==> src/rtl/seq_multiplier.sv <==
// seq_multiplier: shift-and-add multiplier, one multiplier bit per clock, 2*WIDTH-bit product.
// Define MUL_SIGNED_EN for two's-complement operands and product (default build is unsigned).

module seq_multiplier #(
  parameter int WIDTH = 4
) (
  input  logic               clk,
  input  logic               rst_n,
  input  logic               start,
  input  logic [WIDTH-1:0]   A,
  input  logic [WIDTH-1:0]   B,
  output logic               ready,
  output logic               busy,
  output logic               done,
  output logic [2*WIDTH-1:0] P
);

  // state | meaning
  // IDLE  | waiting for start, ready=1
  // CALC  | one conditional add and shift per edge, busy=1
  // DONE  | product just written to P, done=1 for one cycle
  localparam logic [2:0] S_IDLE = 3'b001;
  localparam logic [2:0] S_CALC = 3'b010;
  localparam logic [2:0] S_DONE = 3'b100;

  localparam int            CW       = (WIDTH > 1) ? $clog2(WIDTH) : 1;
  localparam logic [CW-1:0] LAST_CNT = CW'(WIDTH - 1);

  logic [2:0]         state;
  logic [2*WIDTH-1:0] acc;
  logic [2*WIDTH-1:0] mcand;
  logic [WIDTH-1:0]   mb;
  logic [CW-1:0]      count;

  logic [WIDTH-1:0]   a_mag;
  logic [WIDTH-1:0]   b_mag;
  logic [2*WIDTH-1:0] acc_next;
  logic [2*WIDTH-1:0] result;

  // One-hot state bits drive the handshake outputs straight from flops.
  assign ready = state[0];
  assign busy  = state[1];
  assign done  = state[2];

  assign acc_next = acc + (mb[0] ? mcand : '0);

`ifdef MUL_SIGNED_EN
  logic sign;

  // |-2^(W-1)| wraps to 2^(W-1), which is still correct when read as unsigned.
  assign a_mag  = A[WIDTH-1] ? -A : A;
  assign b_mag  = B[WIDTH-1] ? -B : B;
  assign result = sign ? -acc_next : acc_next;
`else
  assign a_mag  = A;
  assign b_mag  = B;
  assign result = acc_next;
`endif

  always_ff @(posedge clk or negedge rst_n) begin
    if (!rst_n) begin
      state <= S_IDLE;
      acc   <= '0;
      mcand <= '0;
      mb    <= '0;
      count <= '0;
      P     <= '0;
`ifdef MUL_SIGNED_EN
      sign  <= 1'b0;
`endif
    end else begin
      case (state)
        S_IDLE: begin
          if (start) begin
            state <= S_CALC;
            acc   <= '0;
            mcand <= {{WIDTH{1'b0}}, a_mag};
            mb    <= b_mag;
            count <= '0;
`ifdef MUL_SIGNED_EN
            sign  <= A[WIDTH-1] ^ B[WIDTH-1];
`endif
          end
        end
        S_CALC: begin
          acc   <= acc_next;
          mcand <= mcand << 1;
          mb    <= mb >> 1;
          count <= count + CW'(1);
          // The final iteration's addition goes straight into P.
          if (count == LAST_CNT) begin
            state <= S_DONE;
            P     <= result;
          end
        end
        S_DONE: begin
          state <= S_IDLE;
        end
        default: begin
          state <= S_IDLE;
        end
      endcase
    end
  end

endmodule

==> config.mk <==
export PLATFORM = ihp-sg13g2
export DESIGN_NAME = seq_multiplier
export DESIGN_NICKNAME = d
export VERILOG_FILES = /design/src/rtl/seq_multiplier.sv
export SDC_FILE = /design/constraint.sdc
export NUM_CORES = 1
export LEC_CHECK = 0
export ABC_AREA = 1
export BUFFER_PORTS_ARGS = -buffer_cell sg13g2_buf_4
export CORE_MARGIN = 20
export CORE_UTILIZATION = 50
export DETAILED_ROUTE_END_ITERATION = 7
export PLACE_DENSITY = 0.74
export SYNTH_ARGS = -nofsm -noshare
export SYNTH_HDL_FRONTEND = slang
export SYNTH_SLANG_ARGS = --single-unit
==> constraint.sdc <==
create_clock -name clk -period 1.8 [get_ports clk]
set_input_delay 0.36 -clock clk [delete_from_list [all_inputs] [get_ports clk]]
set_output_delay 0.36 -clock clk [all_outputs]
set_load 0.05 [all_outputs]
==> out/metrics.cfg, run 1 <==
[outcome]
status=finished clean

[die]
die_w_microns=115
die_height_microns=115
io_pins=22
tap_cells=0
fp.coreArea_sq_um=5380
row_count=19
design.die.area_sq_um=13200
start_util_pct=52.4

[sta]
fmax_mhz=679
drv_fanout=0
final_max_slew_viol_count=0
setup_viol=0
rsz0062_at_grt=false
tightest_slew_ns=0.268
fin_crit_sh_pct=81.8
fin_skew_ns=0.00538
min_period_ns=1.47
fin_setup_tns_ns=0
slew_headroom_pct=89.3
setup_slack_ns=0.328
hold_viol=0

[setup_path]
crit_required_ns=1.90
cp_slowest_cell=dfrbpq_1
cp-start-kind=flip-flop
worstSetupStartpoint=mb[0]
cp_cell_sequence=buf_1, buf_1, nand3_1, nor2b_2, nand2_2, nand2_2, nand2_2, nand2_2, nand2_2, nand2_2, nand2_2, nand2_1, nand2_2, nand3_1, nand2_1
worstPathArrival_ns=1.58
crit_top_cell=nand2_2
r2r-start=mb[0]
critical_path_class=reg -> reg
cp_top_family=simple AND/OR/NAND/NOR gates
path_max_fanout=8
cp-end-kind=flip-flop
critPathBufInv=2
cpPeakStageDelay_ns=0.18

[cts]
insertion_delay_ns=0.22
numCtsBuffers=9
clkSinkCount=33
ctsRootBufferMaster=buf_4
clk_pin_slew_ns=0.04
ctsHoldBuffers=0
postCtsSetupBuffers=0
clockBufferDepth=2
htree_num_levels=3
cts_tree=done
cts_resized=0

[grt]
grt_antenna_before_repair=0
grt_pass1_wl_microns=7900
grt_max_degree=9
grt_pass1_vias=1308
grt_usage_pct=5.70
grt-ovfl-total=0

[power_and_ir_drop]
finalPower_mw=2.47
power_frac_seq_pct=57.5
ir_drop_uv=3880
swShare_pct=29.1
power_density_nw_per_um2=738
p_leak_nw=145
combinationalPowerShare_pct=27.3
switching_power_mw=0.718
pwr-share-clk_pct=15.2
p_int_mw=1.75

[synthesis]
synthesis.nets=186
synthCells=175
synth_seq_area_share_pct=57.4
synth.ff_latch_count=33
ys_types=20
syn-mean-instance-area_sq_um=16.1
synth_area_sq_um=2820
yosysWarningCount=1

[place]
place_ws_ns=0.348
io_buffers=21
dp.final_hpwl_microns=3690
gp_congestion=0.492
post_dp_cell_area_sq_um=3180

[finish]
drive_gt1_share_pct=19.1
diodes=0
postLayoutCellArea_sq_um=3340
layout.nets=226
postLayoutCoreUtil_pct=62.2
fill_cells=287
syn2layout_area_growth_pct=18.8

[min_path]
hp-class=reg -> reg
holdCritStartpoint=P[5]

[detailed_routing]
wl_per_cell_microns=22.1
via_per_inst=5.76
drtAntennaViolNets=0
first_pass_iters=4
drt-initial-drc-count=88
via_count=1267
drcViolationCount=0
finalWirelength_microns=4850

[run]
drv_cap=0

-- flip-flops by register name (all words and copies together), names as in the netlist --
name	cells
P	8
acc	8
mcand	8
mb	4
state	3
count	2
-- cells in the final DEF (no fill, tap or decap), types with 2 or more instances in the layout --
cell type,netlist,final
buf_4,0,30
nand3_1,12,12
nor2_1,13,13
nor3_1,6,6
nor2b_2,2,2
nor2b_1,4,4
nand2_2,9,9
nand2_1,23,23
o21ai_1,26,26
a221oi_1,3,3
a21oi_1,12,12
inv_1,22,29
buf_1,2,12
dfrbpq_1,33,33
-- area by class of cell --
cell class              count  area (sq um)  share of cell area [%]
clock buffers               9           131                    3.91
clock inverters             7          38.1                    1.14
inverters                  22           120                    3.58
multi-input cells         116          1050                    31.3
flip-flops and latches     33          1620                    48.3
repair buffers             33           392                    11.7
-- worst reg2reg max path, stage by stage, from the launching register on --
cell and delay, ns:
dfrbpq_1 0.18, buf_1 0.15, buf_1 0.18, nand3_1 0.14
nor2b_2 0.13, nand2_2 0.04, nand2_2 0.06, nand2_2 0.04
nand2_2 0.07, nand2_2 0.04, nand2_2 0.05, nand2_2 0.05
nand2_1 0.07, nand2_2 0.04, nand3_1 0.06, nand2_1 0.04
-- logic make-up after synthesis --
family                    after synthesis  share of synthesized area [%]
xor gates and xnor gates                2                           1.03
DFF                                    33                           57.4
AOI/OAI and AO/OA                      42                           14.2
buffers and inverters                  26                           5.41
and+or+nand+nor                        72                           21.9
-- cell usage after synthesis --
cell       n  area [sq um]
dfrbpq_1  33          1620
a21o_1     1          12.7
a221oi_1   3          43.5
nor2_2     1          10.9
nor2_1    13          94.3
xnor2_1    1          14.5
nand3b_1   1          12.7
inv_1     22           120
nor2b_1    4          36.3
nor2b_2    2          25.4
o21ai_1   26           236
nor3_1     6          54.4
buf_1      2          14.5
nand2_1   23           167
a21oi_1   12           109
nand2_2    9          98.0
nand3_1   12           109
xor2_1     1          14.5
or2_1      1          9.07
buf_2      2          18.1
-- power groups by stage --
stage / clock network, mW / logic [mW] / registers, mW
global placement: 0 / 0.655 / 1.42
finish: 0.376 / 0.675 / 1.42
floorplan: 0 / 0.366 / 1.50
detailed placement: 0 / 0.676 / 1.43
CTS: 0.384 / 0.679 / 1.42
global route: 0.418 / 0.748 / 1.44
-- routing by layer --
| layer | routed length [microns] | up-vias | track usage (%) |
|---|---|---|---|
| Metal1 | - | 688 | - |
| Metal2 | 2690 | 558 | 15.0 |
| Metal4 | 105 | 0 | 0 |
| Metal3 | 2060 | 21 | 8.60 |
| Metal5 | 0 | - | 0 |
-- path summary, 6_finish.rpt --
path	end	slack [ns]	depth (start not counted)
worst max-delay path	acc[7]	0.33	15
worst min-delay path	P[5]	0.29	2
worst max register to register	acc[7]	0.33	15
worst min register to register	P[5]	0.29	2
max in group asynchronous	acc[5]	0.98	3
min in group asynchronous	mb[3]	0.34	1
-- through the flow --
stage / cells / hold slack (ns)
floorplan: 175 / 0.265
global placement: 204 / 0.279
detailed placement: 204 / 0.284
CTS: 220 / 0.296
global route: 220 / 0.291
finish: 220 / 0.292
Power figures use the tool's default switching activity.
==> run 2, diff against run 1 <==
Settings changed: PLACE_DENSITY 0.74 to 0.77.
Clock period 1.8 ns to 1.3 ns, I/O delays scaled along.
==> out/metrics.cfg, run 2 (same netlist as run 1, synthesis figures left out) <==
[detailed_routing]
via_count=1370  ; +8.1%
first_pass_iters=4  ; unchanged
drcViolationCount=0  ; unchanged
drt-initial-drc-count=112  ; +27%
wl_per_cell_microns=22.1  ; about the same
via_per_inst=5.68  ; -1.3%
drtAntennaViolNets=0  ; unchanged
finalWirelength_microns=5320  ; +9.6%

[power_and_ir_drop]
p_int_mw=2.49  ; +42%
power_density_nw_per_um2=1000  ; +36%
power_frac_seq_pct=56.1  ; -1.4 points
combinationalPowerShare_pct=29.3  ; +2.0 points
finalPower_mw=3.52  ; +43%
ir_drop_uv=15800  ; +310%
switching_power_mw=1.03  ; +44%
pwr-share-clk_pct=14.6  ; -0.6 points
swShare_pct=29.3  ; +0.28 points
p_leak_nw=137  ; -5.3%

[sta]
fin_crit_sh_pct=103  ; +21 points
fin_skew_ns=0.00497  ; -0.000406 ns
drv_fanout=0  ; unchanged
slew_headroom_pct=90.8  ; +1.5 points
hold_viol=0  ; unchanged
setup_slack_ns=-0.0412  ; -0.369 ns
setup_viol=4  ; +4
tightest_slew_ns=0.231  ; -0.0369 ns
rsz0062_at_grt=true
final_max_slew_viol_count=0  ; unchanged
fmax_mhz=746  ; +9.8%
min_period_ns=1.34  ; -0.131 ns

[setup_path]
critical_path_class=reg -> reg
cpPeakStageDelay_ns=0.22  ; +0.04 ns
path_max_fanout=6  ; -2
cp_slowest_cell=dfrbpq_2
crit_top_cell=nand2_2
cp-start-kind=flip-flop
cp-end-kind=flip-flop
cp_cell_sequence=nand3_1, o21ai_1, buf_2, nand2_2, nand2_2, nand2_2, nand2_2, nand2_2, nand2_2, nand2_2, nand2_2, nand2_2, nand2_2, nand2_2, nand3_1, nand2_1
crit_required_ns=1.40  ; -0.50 ns
worstPathArrival_ns=1.44  ; -0.14 ns

[finish]
reg.largest.list=P x8, acc x8, mcand x8
drive_gt1_share_pct=21.2  ; +2.1 points
diodes=0  ; unchanged
ff_latch_area_sq_um=1620  ; +0.22%
syn2layout_area_growth_pct=24.9
postLayoutCoreUtil_pct=65.4  ; +3.2 points
multi_input_area_sq_um=1050  ; +0.69%
fill_cells=276  ; -3.8%
final_common_cell=dfrbpq_1
mostFrequentLayoutCells=dfrbpq_1, buf_4, inv_1
layout.nets=247  ; +9.3%

[cts]
ctsRootBufferMaster=buf_4
clockBufferDepth=2  ; unchanged
clk_pin_slew_ns=0.04  ; about the same
clkSinkCount=33  ; unchanged
htree_num_levels=3  ; unchanged
insertion_delay_ns=0.22  ; about the same
numCtsBuffers=9  ; unchanged
ctsHoldBuffers=0  ; unchanged
cts_tree=done

[die]
die_height_microns=115  ; unchanged
die_w_microns=115  ; unchanged
io_pins=22  ; unchanged
design.die.area_sq_um=13200  ; unchanged
row_count=19  ; unchanged
fp.coreArea_sq_um=5380  ; unchanged
start_util_pct=52.4  ; unchanged
tap_cells=0  ; unchanged

[place]
dp.final_hpwl_microns=3910  ; +6.0%
io_buffers=21  ; unchanged
gp_congestion=0.489  ; -0.51%

[grt]
grt-ovfl-total=0  ; unchanged
grt_usage_pct=6.25  ; +0.56 points
grt_antenna_before_repair=0  ; unchanged
grt_pass1_wl_microns=8630  ; +9.2%
grt_pass1_vias=1337  ; +2.2%
grt_max_degree=9  ; unchanged

[run]
drv_cap=0  ; unchanged

[outcome]
status=finished, violations left
violations=negative setup slack

[min_path]
hp-class=in -> reg

-- run 2: cell count changes in the layout (fill, tap and decap cells not counted), sizes merged --
cell	delta
buf	+21
-- run 2: worst paths after layout --
check                      endpoint  depth (start not counted)  slack [ns]  startpoint
max                            P[7]                         16       -0.04       mb[0]
min                        mcand[0]                          3        0.20        A[0]
max reg2reg                    P[7]                         16       -0.04       mb[0]
min reg2reg                    P[4]                          2        0.29        P[4]
max in group asynchronous    acc[3]                          2        0.76       rst_n
min in group asynchronous  state[1]                          1        0.25       rst_n
-- run 2: what timing repair did --
item	4_1_cts	5_1_grt
resized for setup	1	7
gates cloned	0	0
pin swaps	2	3
setup buffers	8	7
endpoints found under the setup margin	4	6
-- run 2: power by group through the flow --
stage	Sequential [mW]	Combinational, mW	Clock, mW
floorplan	2.08	0.507	0
global placement	1.97	0.922	0
detailed placement	1.99	0.957	0
CTS	1.98	0.986	0.526
global route	2.01	1.14	0.567
finish	1.98	1.03	0.515
-- run 2: final cells by class --
cell class | instances | area share [%]
Clock inverter | 7 | 1.08
Multi-Input combinational cell | 116 | 30.0
Inverter | 22 | 3.41
Timing Repair Buffer | 54 | 15.7
Sequential cell | 33 | 46.1
Clock buffer | 9 | 3.72
-- run 2: through the flow --
step	setup TNS, ns	std cells	instance area (sq um)	setup slack [ns]	hold WS, ns
floorplan	0	175	2820	0.0473	0.265
global placement	0	213	3240	0.0824	0.281
detailed placement	-0.172	213	3240	-0.0727	0.283
CTS	0	237	3470	0.00366	0.197
global route	-0.802	241	3520	-0.165	0.201
finish	-0.0989	241	3520	-0.0412	0.203
-- run 2: critical path, delay by kind of cell (launching register included) --
kind,cells,cell delay (ns)
AND/OR/NAND/NOR,14,0.75
flip-flops,1,0.22
AO/OA/AOI/OAI,1,0.15
buffers and inverters,1,0.11
-- run 2: routing by layer --
metal	global-route usage, %	routed length [microns]
Metal5	0	0
Metal4	0	246
Metal3	8.65	2140
Metal2	17.5	2930
==> run 3, diff against run 2 <==
Settings changed: PLACE_DENSITY 0.77 to 0.87.
==> out/metrics.cfg, run 3 (same netlist as run 1, synthesis figures left out) <==
[sta]
fin_setup_tns_ns=-0.00466  ; +0.0942 ns
min_period_ns=1.30  ; -0.0366 ns
fin_crit_sh_pct=100  ; -2.8 points
rsz0062_at_grt=true
setup_viol=2  ; -2
hold-worst-slack_ns=0.201  ; -0.00212 ns
slew_headroom_pct=91.2  ; +0.46 points
hold_viol=0  ; unchanged
final_max_slew_viol_count=0  ; unchanged
setup_slack_ns=-0.00461  ; +0.0366 ns
fmax_mhz=767  ; +2.8%
fin_skew_ns=0.00411  ; -0.000865 ns
tightest_slew_ns=0.219  ; -0.0114 ns
drv_fanout=0  ; unchanged

[outcome]
status=finished, violations left
violations=negative setup slack

[grt]
grt_max_degree=9  ; unchanged
grt-ovfl-total=0  ; unchanged
grt_pass1_wl_microns=8030  ; -6.9%
grt_usage_pct=5.75  ; -0.50 points
grt_pass1_vias=1348  ; +0.82%
grt_antenna_before_repair=0  ; unchanged

[die]
die_w_microns=115  ; unchanged
fp.coreArea_sq_um=5380  ; unchanged
io_pins=22  ; unchanged
tap_cells=0  ; unchanged
die_height_microns=115  ; unchanged
row_count=19  ; unchanged
start_util_pct=52.4  ; unchanged
design.die.area_sq_um=13200  ; unchanged

[place]
placedCellCount=212  ; -0.47%
gp_congestion=0.477  ; -2.4%
place_ws_ns=-0.0159  ; +0.0568 ns
dp.final_hpwl_microns=3700  ; -5.4%
io_buffers=21  ; unchanged

[finish]
syn2layout_area_growth_pct=21.5
mostFrequentLayoutCells=dfrbpq_1, buf_4, inv_1
postLayoutCoreUtil_pct=63.6  ; -1.8 points
reg.largest.list=P x8, acc x8, mcand x8
drive_gt1_share_pct=19.1  ; -2.0 points
layout.nets=236  ; -4.5%
fin_cells=230  ; -4.6%
diodes=0  ; unchanged
final_common_cell=dfrbpq_1

[cts]
ctsRootBufferMaster=buf_4
cts_tree=done
insertion_delay_ns=0.22  ; about the same
clkSinkCount=33  ; unchanged
htree_num_levels=3  ; unchanged
clk_pin_slew_ns=0.04  ; about the same
clockBufferDepth=2  ; unchanged
numCtsBuffers=9  ; unchanged

[run]
drv_cap=0  ; unchanged

[power_and_ir_drop]
ir_drop_uv=10800  ; -32%
power_density_nw_per_um2=1010  ; +1.3%
p_leak_nw=144  ; +5.0%

[setup_path]
crit_required_ns=1.40  ; about the same
path_max_fanout=7  ; +1
cp-end-kind=flip-flop
cp-start-kind=flip-flop
critical_path_class=reg -> reg
worstPathArrival_ns=1.41  ; -0.03 ns

[detailed_routing]
drt-initial-drc-count=51  ; -54%
drcViolationCount=0  ; unchanged
first_pass_iters=4  ; unchanged
wl_per_cell_microns=21.4  ; -3.2%
via_count=1318  ; -3.8%
finalWirelength_microns=4910  ; -7.6%
via_per_inst=5.73  ; +0.81%
drtAntennaViolNets=0  ; unchanged

[min_path]
hp-class=in -> reg

[run 3: cell types whose count changed in the layout (fill, tap and decap cells not counted), sizes merged]
cell / previous run / this run
buf: 63 / 52
[run 3: path summary, 6_finish.rpt]
path | start | endpoint | slack, ns | depth (start not counted)
setup / recovery | mb[0] | P[7] | -0.005 | 13
hold / removal | B[3] | mb[3] | 0.20 | 3
setup reg to reg | mb[0] | P[7] | -0.005 | 13
hold reg to reg | P[3] | P[3] | 0.29 | 2
max in group asynchronous | rst_n | mcand[3] | 0.76 | 2
min in group asynchronous | rst_n | mb[1] | 0.25 | 1
[run 3: metal layers]
layer,vias to the layer above,global-route usage (%),wire length [microns]
Metal1,714,-,-
Metal4,0,0,83
Metal2,586,14.9,2720
Metal5,-,0,0
Metal3,18,8.88,2110
[run 3: worst max-delay path, cell delays in order, from the launching register on]
cell,delay (ns)
dfrbpq_2,0.22
buf_1,0.13
nand3_1,0.13
nor2b_2,0.13
nand2_2,0.04
nand2_2,0.06
nand2_2,0.04
nand2_2,0.06
nand2_2,0.04
nand2_2,0.05
nand2_2,0.05
nand3_1,0.11
nand3_1,0.07
nand2_1,0.05
[run 3: per-stage QoR]
stage               instance area (sq um)  power (mW)
floorplan                            2820        2.59
global placement                     3240        2.91
detailed placement                   3240        2.95
CTS                                  3410        3.47
global route                         3420        3.66
finish                               3420        3.47
[run 3: final cells by class]
class	instances	area [sq um]
sequential	33	1620
inverter	22	120
multi-input combinational	116	1050
fill	272	1960
clock inverter	7	38.1
clock buffer	9	131
timing repair buffer	43	466
[run 3: power by group]
part | total, mW | switching [mW] | internal (mW)
clock network | 0.515 | 0.245 | 0.269
registers | 1.97 | 0.142 | 1.83
logic | 0.981 | 0.623 | 0.358
total | 3.47 | 1.01 | 2.46
[run 3: repair_timing]
action	in CTS	in global routing
setup buffers	1	1
pin swaps	1	0
hold buffers	0	0
gates resized for setup	0	1
endpoints found under the setup margin	3	5
